### config.mk
export PLATFORM = ihp-sg13g2
export DESIGN_NAME = memory_bus_arbiter_flat
export DESIGN_NICKNAME = d
export VERILOG_FILES = /design/src/rtl/memory_bus_arbiter_if.sv /design/src/rtl/memory_bus_arbiter.sv /design/src/flat_wrapper.sv
export SDC_FILE = /design/constraint.sdc
export NUM_CORES = 1
export LEC_CHECK = 0
export ABC_AREA = 1
export BUFFER_PORTS_ARGS = -buffer_cell sg13g2_buf_2
export CAP_MARGIN = 25
export CORE_UTILIZATION = 41
export CTS_BUF_LIST = sg13g2_buf_8
export DETAILED_ROUTE_END_ITERATION = 8
export PLACE_DENSITY = 0.86
export SLEW_MARGIN = 25
export SYNTH_ARGS = -nofsm -noshare
export SYNTH_HDL_FRONTEND = slang
export SYNTH_SLANG_ARGS = --single-unit
### constraint.sdc
create_clock -name clock -period 1.67 [get_ports clock]
set_clock_uncertainty 0.15 [all_clocks]
set_input_delay 0.167 -clock clock [delete_from_list [all_inputs] [get_ports clock]]
set_output_delay 0.167 -clock clock [all_outputs]
set_load 0.005 [all_outputs]
### src/rtl/memory_bus_arbiter_if.sv
// Bundle of the upstream ray-unit channels, the downstream memory master port
// and the response path shared by memory_bus_arbiter and its environment.
interface memory_bus_arbiter_if #(
  parameter int NUM_MASTERS     = 4,
  parameter int DATA_WIDTH      = 24,
  parameter int ADDRESS_WIDTH   = 32,
  parameter int MASTER_ID_WIDTH = 8
);
  logic [NUM_MASTERS*ADDRESS_WIDTH-1:0] upAddress;
  logic [NUM_MASTERS*DATA_WIDTH-1:0]    upData;
  logic [NUM_MASTERS-1:0]               upWrite;
  logic [NUM_MASTERS-1:0]               upValid;
  logic [NUM_MASTERS-1:0]               upTaken;
  logic [NUM_MASTERS*DATA_WIDTH-1:0]    dnData;
  logic [NUM_MASTERS-1:0]               dnValid;
  logic [NUM_MASTERS-1:0]               dnTaken;
  logic [MASTER_ID_WIDTH-1:0]           msID;
  logic [ADDRESS_WIDTH-1:0]             msAddress;
  logic [DATA_WIDTH-1:0]                msData;
  logic                                 msWrite;
  logic                                 msValid;
  logic                                 msTaken;
  logic [MASTER_ID_WIDTH-1:0]           smID;
  logic [DATA_WIDTH-1:0]                smData;
  logic                                 smValid;
  logic                                 smTaken;
  logic [7:0]                           dropCount;

  // Every channel transfers on valid && taken in the same cycle; the source
  // keeps valid and payload stable until that cycle.
  modport slave (
    input  upAddress, upData, upWrite, upValid, dnTaken, msTaken,
    input  smID, smData, smValid,
    output upTaken, dnData, dnValid, msID, msAddress, msData, msWrite,
    output msValid, smTaken, dropCount
  );

  modport master (
    output upAddress, upData, upWrite, upValid, dnTaken, msTaken,
    output smID, smData, smValid,
    input  upTaken, dnData, dnValid, msID, msAddress, msData, msWrite,
    input  msValid, smTaken, dropCount
  );
endinterface

### src/rtl/memory_bus_arbiter.sv
// Round-robin N-to-1 memory request arbiter with a per-channel read cap and
// smID-based response routing back to the issuing channel.
module memory_bus_arbiter #(
  parameter int NUM_MASTERS     = 4,
  parameter int DATA_WIDTH      = 24,
  parameter int ADDRESS_WIDTH   = 32,
  parameter int MASTER_ID_WIDTH = 8,
  parameter int MASTER_ID_BASE  = 5,
  parameter int MAX_OUTSTANDING = 4
) (
  input logic clock,
  input logic reset,
  memory_bus_arbiter_if.slave bus
);
  localparam int PW = (NUM_MASTERS > 1) ? $clog2(NUM_MASTERS) : 1;

  logic [PW-1:0]              r_pointer;
  logic [3:0]                 r_outstanding [NUM_MASTERS];
  logic                       r_ms_valid;
  logic [MASTER_ID_WIDTH-1:0] r_ms_id;
  logic [ADDRESS_WIDTH-1:0]   r_ms_address;
  logic [DATA_WIDTH-1:0]      r_ms_data;
  logic                       r_ms_write;
  logic [7:0]                 r_drop_count;

  logic                   w_load;
  logic [NUM_MASTERS-1:0] w_eligible;
  logic                   w_found;
  logic [PW-1:0]          w_grant;
  logic [NUM_MASTERS-1:0] w_up_taken;
  int                     w_resp_idx;
  logic                   w_known;
  logic [PW-1:0]          w_resp_sel;
  logic [NUM_MASTERS-1:0] w_dn_valid;
  logic                   w_sm_taken;

  // Reset gates the load so no channel sees its request taken while the
  // output register is being cleared.
  assign w_load = !reset && (!r_ms_valid || bus.msTaken);

  always_comb begin
    w_eligible = '0;
    for (int i = 0; i < NUM_MASTERS; i++)
      w_eligible[i] = bus.upValid[i] &&
                      (bus.upWrite[i] || (r_outstanding[i] < 4'(MAX_OUTSTANDING)));
  end

  always_comb begin
    w_found = 1'b0;
    w_grant = '0;
    for (int k = 0; k < NUM_MASTERS; k++) begin
      if (!w_found && w_eligible[(int'(r_pointer) + k) % NUM_MASTERS]) begin
        w_found = 1'b1;
        w_grant = PW'((int'(r_pointer) + k) % NUM_MASTERS);
      end
    end
  end

  assign w_up_taken = (w_load && w_found) ? (NUM_MASTERS'(1) << w_grant) : '0;

  // Response routing: IDs outside the channel window are swallowed.
  always_comb begin
    w_resp_idx = int'(bus.smID) - MASTER_ID_BASE;
    w_known    = (w_resp_idx >= 0) && (w_resp_idx < NUM_MASTERS);
    w_resp_sel = PW'(w_resp_idx);
    w_dn_valid = '0;
    w_sm_taken = 1'b1;
    if (w_known) begin
      w_dn_valid[w_resp_sel] = bus.smValid;
      w_sm_taken             = bus.dnTaken[w_resp_sel];
    end
  end

  always_ff @(posedge clock) begin
    if (reset) begin
      r_pointer    <= '0;
      r_ms_valid   <= 1'b0;
      r_ms_id      <= '0;
      r_ms_address <= '0;
      r_ms_data    <= '0;
      r_ms_write   <= 1'b0;
      r_drop_count <= 8'd0;
      for (int i = 0; i < NUM_MASTERS; i++) r_outstanding[i] <= 4'd0;
    end else begin
      if (w_load) begin
        if (w_found) begin
          r_ms_valid   <= 1'b1;
          r_ms_id      <= MASTER_ID_WIDTH'(MASTER_ID_BASE + int'(w_grant));
          r_ms_address <= bus.upAddress[int'(w_grant)*ADDRESS_WIDTH +: ADDRESS_WIDTH];
          r_ms_data    <= bus.upData[int'(w_grant)*DATA_WIDTH +: DATA_WIDTH];
          r_ms_write   <= bus.upWrite[w_grant];
          r_pointer    <= PW'((int'(w_grant) + 1) % NUM_MASTERS);
        end else begin
          r_ms_valid <= 1'b0;
        end
      end
      // Simultaneous issue and retire cancel; the count is clamped both ways.
      for (int i = 0; i < NUM_MASTERS; i++) begin
        if (w_up_taken[i] && !bus.upWrite[i] && !(w_dn_valid[i] && bus.dnTaken[i])) begin
          if (r_outstanding[i] < 4'(MAX_OUTSTANDING)) r_outstanding[i] <= r_outstanding[i] + 4'd1;
        end else if (!(w_up_taken[i] && !bus.upWrite[i]) && w_dn_valid[i] && bus.dnTaken[i]) begin
          if (r_outstanding[i] != 4'd0) r_outstanding[i] <= r_outstanding[i] - 4'd1;
        end
      end
      if (bus.smValid && !w_known && r_drop_count != 8'hFF)
        r_drop_count <= r_drop_count + 8'd1;
    end
  end

  assign bus.upTaken   = w_up_taken;
  assign bus.dnValid   = w_dn_valid;
  assign bus.dnData    = {NUM_MASTERS{bus.smData}};
  assign bus.smTaken   = w_sm_taken;
  assign bus.msValid   = r_ms_valid;
  assign bus.msID      = r_ms_id;
  assign bus.msAddress = r_ms_address;
  assign bus.msData    = r_ms_data;
  assign bus.msWrite   = r_ms_write;
  assign bus.dropCount = r_drop_count;
endmodule

### src/flat_wrapper.sv
// flat-port wrapper written by rule: the top's interface ports become plain ports
module memory_bus_arbiter_flat 
#(
  parameter int NUM_MASTERS     = 4,
  parameter int DATA_WIDTH      = 24,
  parameter int ADDRESS_WIDTH   = 32,
  parameter int MASTER_ID_WIDTH = 8,
  parameter int MASTER_ID_BASE  = 5,
  parameter int MAX_OUTSTANDING = 4
)
  (clock, reset, bus_upAddress, bus_upData, bus_upWrite, bus_upValid, bus_dnTaken, bus_msTaken, bus_smID, bus_smData, bus_smValid, bus_upTaken, bus_dnData, bus_dnValid, bus_msID, bus_msAddress, bus_msData, bus_msWrite, bus_msValid, bus_smTaken, bus_dropCount);
  memory_bus_arbiter_if #(.NUM_MASTERS(NUM_MASTERS), .DATA_WIDTH(DATA_WIDTH), .ADDRESS_WIDTH(ADDRESS_WIDTH), .MASTER_ID_WIDTH(MASTER_ID_WIDTH)) bus_i ();
  input logic clock;
  input logic reset;
  input wire logic [$bits(bus_i.upAddress)-1:0] bus_upAddress;
  input wire logic [$bits(bus_i.upData)-1:0] bus_upData;
  input wire logic [$bits(bus_i.upWrite)-1:0] bus_upWrite;
  input wire logic [$bits(bus_i.upValid)-1:0] bus_upValid;
  input wire logic [$bits(bus_i.dnTaken)-1:0] bus_dnTaken;
  input wire logic [$bits(bus_i.msTaken)-1:0] bus_msTaken;
  input wire logic [$bits(bus_i.smID)-1:0] bus_smID;
  input wire logic [$bits(bus_i.smData)-1:0] bus_smData;
  input wire logic [$bits(bus_i.smValid)-1:0] bus_smValid;
  output wire logic [$bits(bus_i.upTaken)-1:0] bus_upTaken;
  output wire logic [$bits(bus_i.dnData)-1:0] bus_dnData;
  output wire logic [$bits(bus_i.dnValid)-1:0] bus_dnValid;
  output wire logic [$bits(bus_i.msID)-1:0] bus_msID;
  output wire logic [$bits(bus_i.msAddress)-1:0] bus_msAddress;
  output wire logic [$bits(bus_i.msData)-1:0] bus_msData;
  output wire logic [$bits(bus_i.msWrite)-1:0] bus_msWrite;
  output wire logic [$bits(bus_i.msValid)-1:0] bus_msValid;
  output wire logic [$bits(bus_i.smTaken)-1:0] bus_smTaken;
  output wire logic [$bits(bus_i.dropCount)-1:0] bus_dropCount;
  assign bus_i.upAddress = bus_upAddress;
  assign bus_i.upData = bus_upData;
  assign bus_i.upWrite = bus_upWrite;
  assign bus_i.upValid = bus_upValid;
  assign bus_i.dnTaken = bus_dnTaken;
  assign bus_i.msTaken = bus_msTaken;
  assign bus_i.smID = bus_smID;
  assign bus_i.smData = bus_smData;
  assign bus_i.smValid = bus_smValid;
  assign bus_upTaken = bus_i.upTaken;
  assign bus_dnData = bus_i.dnData;
  assign bus_dnValid = bus_i.dnValid;
  assign bus_msID = bus_i.msID;
  assign bus_msAddress = bus_i.msAddress;
  assign bus_msData = bus_i.msData;
  assign bus_msWrite = bus_i.msWrite;
  assign bus_msValid = bus_i.msValid;
  assign bus_smTaken = bus_i.smTaken;
  assign bus_dropCount = bus_i.dropCount;
  memory_bus_arbiter #(.NUM_MASTERS(NUM_MASTERS), .DATA_WIDTH(DATA_WIDTH), .ADDRESS_WIDTH(ADDRESS_WIDTH), .MASTER_ID_WIDTH(MASTER_ID_WIDTH), .MASTER_ID_BASE(MASTER_ID_BASE), .MAX_OUTSTANDING(MAX_OUTSTANDING)) u_core (.clock(clock), .reset(reset), .bus(bus_i));
endmodule
==> results of run 1 <==
-- worst max-delay path, delay by kind of cell, from the launching register on --
kind	cells	cell delay, ns
AO/OA/AOI/OAI	1	0.15
flip-flops	1	0.22
buffers and inverters	3	0.32
AND/OR/NAND/NOR	12	0.94
-- state kept, by name, summed over array words and instances (netlist names) --
name and flops:
u_core.bus.dropCount 8, u_core.bus.msAddress 32, u_core.bus.msData 24, u_core.bus.msID 3
u_core.bus.msValid 1, u_core.bus.msWrite 1, u_core.r_outstanding 16, u_core.r_pointer 1
-- worst min-delay path by stage --
stage | from | end | cells after the start
global route | bus_upData[17] | u_core.bus.msData[17]$_SDFFE_PP0P_ | 3
global placement | u_core.r_outstanding[3][3]$_DFFE_PP_ | u_core.r_outstanding[3][3]$_DFFE_PP_ | 2
CTS | bus_upAddress[94] | u_core.bus.msAddress[30]$_SDFFE_PP0P_ | 3
finish | bus_upData[17] | u_core.bus.msData[17]$_SDFFE_PP0P_ | 3
floorplan | u_core.r_outstanding[3][3]$_DFFE_PP_ | u_core.r_outstanding[3][3]$_DFFE_PP_ | 2
detailed placement | u_core.r_outstanding[3][3]$_DFFE_PP_ | u_core.r_outstanding[3][3]$_DFFE_PP_ | 2
-- final cells by class --
type / count / area, sq um
fill: 1308 / 8900
multi-input combinational: 579 / 5600
timing repair buffer: 518 / 5590
sequential: 86 / 4230
tie: 90 / 653
clock buffer: 17 / 401
inverter: 44 / 252
clock inverter: 10 / 54.4
-- metal layers --
metal,vias up,GRT usage
Metal1,3755,-
Metal2,3316,0.265
Metal3,230,0.193
Metal4,0,0.00741
Metal5,-,0
-- cell families after synthesis --
logic type | after synthesis | synth area share
AND/OR/NAND/NOR | 372 | 0.291
AO/OA/AOI/OAI | 201 | 0.181
buffers and inverters | 193 | 0.127
flip-flops | 86 | 0.390
XOR/XNOR | 4 | 0.00537
multiplexers | 2 | 0.00336
other | 2 | 0.00134
-- power by group through the flow --
stage	sequential (mW)	combinational, mW	clock, mW
finish	3.43	6.26	1.31
global route	3.46	6.66	1.43
CTS	3.43	5.63	1.33
detailed placement	3.45	4.60	0
global placement	3.44	4.52	0
floorplan	3.42	2.30	0
-- placed cells by master (no fill, tap or decap), types with 22 or more instances in the layout --
master	count
buf_1	111
tiehi	86
o21ai_1	71
a22oi_1	50
nand3_1	37
nor2_1	28
nand2_1	138
and2_1	22
nand2_2	51
buf_2	355
a21oi_1	47
inv_1	47
dfrbpq_1	78
a21oi_2	24
and4_1	23
buf_8	45
-- repair_timing --
action	CTS	global route
endpoints found under the setup margin	78	79
gates resized for setup	110	75
setup buffers	26	7
pin swaps	51	54
endpoints found under the hold margin	2	0
hold buffers	2	0
==> run_results.csv, run 1 <==
group,metric,value,unit
worst_setup_path,path_class,"reg -> reg",
global_routing,grt_pass1_wl,50.5,mm
floorplanning,die_y,197,microns
clocking,cts.sinks,86,
worst_setup_path,reg2reg_to,"u_core.r_outstanding[1][2]$_SDFFCE_PN0P_",
drt,wl_metal3,16.2,mm
sta,tns,-10.42,ns
power,power_density,655,nW/um^2
synth,netlist.top_cell.by_area,"dfrbpq_1",
synth,syn_area,10800,sq um
drt,drt_iter0_drc,439,
final_layout,fin_nets,1608,
power,power.switching_fraction,0.310,
worst_setup_path,critPathLaunch,"u_core.r_pointer[0]$_SDFFE_PP0P_",
worst_setup_path,cp_slowest_cell,"dfrbpq_2",
final_layout,design_area,16800,sq um
worst_setup_path,worstRegToRegCells,16,
synth,synth_cell_types,32,
floorplanning,rows,42,
flow_run,maxCapViolCount,0,
drt,vias,7301,
worst_setup_path,critPathLaunchType,"flip-flop",
worst_setup_path,path_cells,"buf_1 -> nor3_1 -> nor2_1 -> nand2_2 -> nor2_2 -> nand2_1 -> nand3_1 -> nand2_2 -> buf_8 -> nor3_2 -> buf_1 -> nand3_1 -> o21ai_1 -> nand2_1 -> nand2_1 -> nand2_1",
floorplanning,pin_count,451,
power,power.switching,3.41,mW
worst_setup_path,reg2reg_slack,-0.23,ns
final_layout,layout.cells.non_filler,1344,
synth,synth_commonest_cells,"184 x nand2_1, 130 x buf_1, 86 x dfrbpq_1, 71 x a21oi_1, 71 x o21ai_1",
drt,viasPerCell,5.43,
sta,post-route-min-period,1.90,ns
synth,ys_top_cells_by_area,"dfrbpq_1 39%, nand2_1 12%, buf_1 8.7%",
power,peakVddDrop,12200,uV
clocking,cts_buffers,17,
synth,synth_top_area_frac,0.390,
synth,post-synth-top-count-cell,"nand2_1",
placement,hpwl,28.6,mm
worst_hold_path,hold_path_class,"in -> reg",
global_routing,grt_max_degree,17,
final_layout,area_delta_synth_final,55.3,%
global_routing,grt_pass1_vias,7390,
clocking,clk_latency,0.23,ns
sta,setup_viol,77,
sta,layout_setup_ws,-0.234,ns
placement,dpl_cell_area,14900,sq um
sta,hold_slack,0.0285,ns
drt,metal4WireLength,1.57,mm
drt,dr.pass1.iters,4,
clocking,clk_pin_slew,0.03,ns
drt,drt_wl_total,35.3,mm
drt,ant_nets,0,
drt,top_layer,"Metal4",
final_layout,fin_util,0.654,
clocking,cts_buffer_depth,2,
worst_setup_path,crit_top_cell,"nand2_1",
sta,fmax,525,MHz
sta,slew_viol_final,0,
power,p_total,11.0,mW
sta,min_period_over_period,1.14,
floorplanning,die_w,197,microns
clocking,cts_tree,"built",
floorplanning,taps,0,
drt,drt-metal2-wl,17.6,mm
floorplanning,start_util,0.421,
synth,yosys_warnings,1,
synth,synthFlopType,"dfrbpq_1",
worst_setup_path,slowest_delay,0.22,ns
worst_setup_path,crit_fanout,6,
power,power_frac_clock,0.119,
worst_setup_path,end_kind,"flip-flop",
power,p_int,7.59,mW
synth,synthCells,860,
worst_setup_path,reg2reg_from,"u_core.r_pointer[0]$_SDFFE_PP0P_",
synth,syn_avg_cell_area,12.6,sq um
drt,wl_per_cell,26.3,microns
synth,synth-seq-area-share,0.390,
final_layout,drive_gt1_frac,0.403,
worst_setup_path,crit_path_end,"u_core.r_outstanding[1][2]$_SDFFCE_PN0P_",
placement,pre_cts_slack,-0.349,ns
synth,ys_seq_elements,86,
global_routing,grt.total_usage,0.114,
placement,dp_cells,1286,
global_routing,antenna_found_initial,0,
status,status,"finished, violations left",
sta,drv_fanout,1,
sta,tightest_slew,0.242,ns
power,power_frac_seq,0.312,
clocking,cts_max_level,4,
global_routing,grt-ovfl-total,0,
status,failed_checks,"fanout limit, setup timing",
placement,io_buffers,326,
drt,remaining_drc_errors,0,
placement,globalplace.congestion,0.636,
sta,finalHoldViolations,0,
power,combinationalPowerShare,0.570,
clocking,ctsRootBufferMaster,"buf_8",
floorplanning,dieArea,39000,sq um
sta,maxSlewHeadroom,0.903,
worst_setup_path,required,1.64,ns
final_layout,antenna_cells,0,
sta,grt_setup_unrepaired,"yes",
power,leakage,697,nW
floorplanning,core,25700,sq um
worst_setup_path,cp.arrival,1.87,ns
No activity file was read; power rests on OpenSTA's default activity.
==> inputs of run 2 (changes only) <==
Settings changed: CORE_ASPECT_RATIO from default to 1.1.
==> run 2 against run 1 <==
The flow still finishes with violations (fanout limit, setup timing); sequential share of layout area fell by 1.3 points; worst setup slack got worse by 0.13 ns; sequential power barely moved; first-iteration DRC count rose by 40%; combinational power rose by 18%; global-route usage rose by 0.57 points; register-to-register slack got worse by 0.13 ns; routed wire length rose by 11%; clock power barely moved; critical path type unchanged; largest power group unchanged; highest routed layer is now Metal5.
==> run_results.csv, run 2 (same netlist as run 1, synthesis figures left out) <==
group,metric,value,unit
power,leakage,682,nW
power,p_total,12.1,mW
floorplanning,dieArea,39000,sq um
drt,drt_iter0_drc,614,
clocking,cts_buffers,17,
sta,fmax,491,MHz
floorplanning,rows,44,
floorplanning,core,25700,sq um
sta,maxSlewHeadroom,0.906,
drt,ant_nets,0,
floorplanning,taps,0,
worst_setup_path,reg2reg_slack,-0.37,ns
sta,min_period_over_period,1.22,
power,p_int,8.34,mW
floorplanning,die_w,190,microns
drt,wl_per_cell,28.7,microns
worst_setup_path,path_class,"reg -> reg",
placement,globalplace.congestion,0.663,
power,power_density,688,nW/um^2
final_layout,largest_register_ff_count,32,
global_routing,grt_max_degree,17,
floorplanning,die_y,205,microns
sta,finalHoldViolations,0,
placement,io_buffers,326,
sta,drv_fanout,1,
power,power_frac_seq,0.283,
worst_setup_path,required,1.63,ns
worst_setup_path,critPathLaunch,"u_core.r_pointer[0]$_SDFFE_PP0P_",
sta,setup_viol,79,
floorplanning,start_util,0.421,
power,power.switching,3.80,mW
final_layout,fin_nets,1632,
final_layout,area_delta_synth_final,63.3,%
sta,hold_slack,0.0177,ns
placement,hpwl,28.8,mm
clocking,ctsRootBufferMaster,"buf_8",
drt,remaining_drc_errors,0,
final_layout,drive_gt1_frac,0.428,
clocking,clk_pin_slew,0.03,ns
placement,pre_cts_slack,-0.307,ns
global_routing,grt_pass1_vias,7600,
final_layout,antenna_cells,0,
sta,grt_setup_unrepaired,"yes",
worst_setup_path,end_kind,"flip-flop",
worst_setup_path,reg2reg_to,"u_core.r_outstanding[0][2]$_SDFFCE_PN0P_",
worst_setup_path,worstRegToRegCells,17,
flow_run,maxCapViolCount,0,
status,status,"finished, violations left",
power,combinationalPowerShare,0.607,
worst_setup_path,critPathLaunchType,"flip-flop",
worst_hold_path,hold_path_class,"in -> reg",
worst_setup_path,crit_fanout,7,
drt,vias,7983,
clocking,cts_buffer_depth,2,
sta,tightest_slew,0.236,ns
sta,slew_viol_final,0,
worst_setup_path,crit_path_end,"u_core.r_outstanding[0][2]$_SDFFCE_PN0P_",
floorplanning,pin_count,451,
status,failed_checks,"fanout limit, setup timing",
clocking,cts_tree,"built",
worst_setup_path,cp.arrival,2.00,ns
global_routing,antenna_found_initial,0,
power,power_frac_clock,0.110,
worst_setup_path,reg2reg_from,"u_core.r_pointer[0]$_SDFFE_PP0P_",
clocking,cts_max_level,4,
final_layout,final_common_cell,"buf_2",
power,power.switching_fraction,0.313,
sta,post-route-min-period,2.04,ns
final_layout,layout_common_cells,"351 x buf_2, 120 x buf_1, 113 x nand2_1",
clocking,clk_latency,0.23,ns
drt,drt_wl_total,39.2,mm
sta,layout_setup_ws,-0.368,ns
clocking,cts.sinks,86,
power,peakVddDrop,13800,uV
global_routing,grt_pass1_wl,53.1,mm
drt,viasPerCell,5.84,
drt,dr.pass1.iters,4,
global_routing,grt.total_usage,0.120,
global_routing,grt-ovfl-total,0,
run 2: timing repair:
action,CTS,global route
setup buffers,26,21
endpoints found under the hold margin,1,0
hold buffers,1,0
pin swaps,59,80
resized for setup,118,125
setup endpoints to repair,79,81
run 2: worst min-delay path by stage:
stage	start	endpoint	slack (ns)	cells after the start
floorplan	u_core.r_outstanding[3][3]$_DFFE_PP_	u_core.r_outstanding[3][3]$_DFFE_PP_	0.11	2
global placement	u_core.r_outstanding[2][0]$_SDFFCE_PN0P_	u_core.r_outstanding[2][0]$_SDFFCE_PN0P_	0.14	1
detailed placement	u_core.bus.msID[2]$_SDFFE_PP0P_	u_core.bus.msID[2]$_SDFFE_PP0P_	0.15	2
CTS	bus_msTaken	u_core.bus.msValid$_SDFFE_PP0P_	0.002	4
global route	bus_upAddress[100]	u_core.bus.msAddress[4]$_SDFFE_PP0P_	0.01	3
finish	bus_msTaken	u_core.bus.msValid$_SDFFE_PP0P_	0.02	4
run 2: area by class of cell:
type	count	area (sq um)
Fill cell	1185	8050
Timing Repair Buffer	542	6330
Multi-Input combinational cell	579	5730
Sequential cell	86	4230
Tie cell	90	653
Clock buffer	17	401
Inverter	44	259
Clock inverter	10	54.4
run 2: power by group through the flow:
| stage | Clock [mW] | Sequential [mW] | Combinational [mW] |
|---|---|---|---|
| floorplan | 0 | 3.42 | 2.30 |
| global placement | 0 | 3.43 | 4.80 |
| detailed placement | 0 | 3.45 | 4.88 |
| CTS | 1.35 | 3.42 | 6.17 |
| global route | 1.44 | 3.46 | 7.76 |
| finish | 1.34 | 3.44 | 7.37 |
run 2: routing by layer:
metal,track usage,wire length [microns],vias up
Metal2,0.293,19700,3720
Metal4,0.00447,2550,5
Metal3,0.193,17000,453
Metal1,-,-,3805
Metal5,0,33,-
run 2: per-stage QoR:
step | std cells | TNS [ns] | utilization | cell area [sq um]
finish | 1368 | -19.66 | 0.687 | 17700
global route | 1368 | -31.75 | 0.687 | 17700
detailed placement | 1300 | -14.98 | 0.591 | 15200
global placement | 1299 | -9.83 | 0.591 | 15200
CTS | 1352 | -11.70 | 0.649 | 16700
floorplan | 948 | 0 | - | 11400
run 2: worst max-delay path: stages, from the launching register on:
cell,delay (ns)
dfrbpq_2,0.26
inv_4,0.07
nor3_2,0.12
nor2_2,0.06
nand2_1,0.06
nand2_1,0.09
nand2_1,0.05
nand3_1,0.14
nand2_2,0.10
buf_2,0.11
nand3_1,0.10
buf_2,0.12
nor3_2,0.14
nor2_2,0.09
nor2_2,0.10
nand2_2,0.06
nand2_1,0.04
nand2_1,0.05
==> inputs of run 3 (changes only) <==
Settings changed: CORE_UTILIZATION 41 to 49, PLACE_DENSITY 0.86 to 0.95.
Clock period 1.67 ns to 2.55 ns, I/O delays scaled along.
==> run 3 against run 2 <==
Sequential share of layout area grew 5.5 points; sequential cell count did not move; die area is 14% lower; critical path type unchanged; core utilization is 1.6 points lower; global-route usage up 0.91 points; worst setup slack improved by 0.65 ns; the run ends with fanout limit unresolved; total power fell by 55%.
==> run_results.csv, run 3 (same netlist as run 1, synthesis figures left out) <==
group,metric,value,unit
sta,layout_setup_ws,0.281,ns
global_routing,grt.total_usage,0.129,
final_layout,area_delta_synth_final,32.3,%
sta,drv_fanout,1,
clocking,cts.sinks,86,
clocking,clk_latency,0.23,ns
placement,io_buffers,326,
worst_setup_path,cp.arrival,2.22,ns
power,leakage,523,nW
sta,setup_viol,0,
worst_setup_path,path_cells,"buf_1 -> inv_2 -> nor3_1 -> nor2_1 -> nand2_1 -> nor2_1 -> nand2_1 -> nand3_1 -> nand2_2 -> nor2_1 -> buf_1 -> buf_1 -> nand2_1 -> nand2_1 -> a221oi_1 -> a21oi_1",
clocking,cts_buffer_depth,2,
drt,ant_nets,0,
final_layout,antenna_cells,0,
worst_setup_path,path_class,"reg -> reg",
worst_setup_path,crit_top_cell,"nand2_1",
status,failed_checks,"fanout limit",
final_layout,num-fill-cells,1107,
worst_setup_path,critPathLaunch,"u_core.r_pointer[0]$_SDFFE_PP0P_",
placement,dpl_cell_area,13900,sq um
worst_setup_path,critPathLaunchType,"flip-flop",
clocking,cts-resized-gates,0,
floorplanning,die_y,191,microns
sta,finalHoldViolations,0,
final_layout,drive_gt1_frac,0.295,
floorplanning,start_util,0.507,
placement,pre_cts_slack,0.308,ns
worst_hold_path,hold_path_class,"in -> reg",
floorplanning,pin_count,451,
clocking,clk_pin_slew,0.03,ns
final_layout,fin_util,0.670,
sta,slew_viol_final,0,
worst_setup_path,reg2reg_from,"u_core.r_pointer[0]$_SDFFE_PP0P_",
final_layout,design_area,14300,sq um
power,peakVddDrop,11800,uV
floorplanning,dieArea,33700,sq um
drt,viasPerCell,5.63,
floorplanning,rows,40,
global_routing,grt_max_degree,17,
drt,dr.pass1.iters,5,
sta,maxSlewHeadroom,0.905,
clocking,post-cts-setup-buffers,0,
floorplanning,die_w,177,microns
clocking,cts_tree,"built",
sta,grt_setup_unrepaired,"no",
sta,post-route-min-period,2.27,ns
clocking,cts_buffers,17,
flow_run,maxCapViolCount,0,
drt,remaining_drc_errors,0,
floorplanning,taps,0,
global_routing,antenna_found_initial,0,
power,power_density,381,nW/um^2
clocking,ctsRootBufferMaster,"buf_8",
worst_setup_path,cp_slowest_cell,"buf_1",
floorplanning,core,21300,sq um
drt,vias,6925,
worst_hold_path,hold_start,"bus_msTaken",
sta,min_period_over_period,0.890,
sta,tightest_slew,0.239,ns
worst_setup_path,slowest_delay,0.26,ns
global_routing,grt_pass1_vias,6997,
final_layout,largest_register_ff_count,32,
placement,globalplace.congestion,0.644,
drt,drt_wl_total,33.0,mm
worst_setup_path,required,2.50,ns
placement,hpwl,28.2,mm
sta,fmax,441,MHz
final_layout,fin_nets,1493,
status,status,"finished, violations left",
drt,wl_per_cell,26.9,microns
sta,tns,0,ns
worst_setup_path,reg2reg_slack,0.28,ns
clocking,holdBufCountCts,0,
worst_setup_path,crit_fanout,8,
clocking,cts_max_level,4,
worst_setup_path,end_kind,"flip-flop",
global_routing,grt-ovfl-total,0,
global_routing,grt_pass1_wl,48.8,mm
final_layout,layout_common_cells,"331 x buf_2, 184 x nand2_1, 86 x dfrbpq_1, 86 x tiehi",
power,p_total,5.45,mW
drt,drt_iter0_drc,495,
final_layout,final_common_cell,"buf_2",
==> run 3: changes by cell type in the layout (fill, tap and decap cells not counted), moves of 20 or more <==
| cell | previous run | this run |
|---|---|---|
| nand2_1 | 113 | 184 |
| nand2_2 | 76 | 5 |
| buf_1 | 120 | 71 |
| buf_8 | 52 | 17 |
| a21oi_1 | 37 | 71 |
| a21oi_2 | 34 | 0 |
| buf_16 | 30 | 0 |
| buf_2 | 351 | 331 |
==> run 3: power breakdown <==
group	internal, mW	switching, mW
sequential	2.14	0.105
clock	0.497	0.360
combinational	0.981	1.36
total	3.62	1.83
==> run 3: final timing paths <==
| path | cells past startpoint | to |
|---|---|---|
| worst max-delay path | 16 | u_core.bus.msData[23]$_SDFFE_PP0P_ |
| worst min-delay path | 4 | u_core.bus.msValid$_SDFFE_PP0P_ |
| worst max register to register | 16 | u_core.bus.msData[23]$_SDFFE_PP0P_ |
| worst min register to register | 2 | u_core.r_outstanding[2][3]$_SDFFCE_PN0P_ |
==> run 3: critical path: cells and delay by family, from the launching register on <==
family	cells	cell delay, ns
buf+inv	4	0.71
flops	1	0.24
compound gates	2	0.14
simple gates	10	0.90
==> run 3: area by class of cell <==
type	instances	area (sq um)	area share
multi-input cells	579	5210	0.364
flip-flops and latches	86	4210	0.294
repair buffers	403	3530	0.247
tie cells	90	653	0.0457
clock buffers	17	401	0.0280
inverters	44	247	0.0172
clock inverters	10	54.4	0.00380
==> run 3: metal layers <==
metal   vias to the layer above  wire length [microns]  global-route usage  part of all wire
Metal2                     3149                  16300               0.306              0.49
Metal3                      250                  15300               0.216              0.46
Metal1                     3526                      -                   -                 -
Metal5                        -                      0                   0                 0
Metal4                        0                   1400             0.00214             0.042
==> run 3: metrics by stage <==
| step | hold slack, ns | cells |
|---|---|---|
| 2_1_floorplan | 0.107 | 948 |
| 3_3_place_gp | 0.125 | 1202 |
| 3_5_place_dp | 0.127 | 1202 |
| 4_1_cts | 0.0882 | 1229 |
| 5_1_grt | 0.0859 | 1229 |
| 6_report | 0.103 | 1229 |
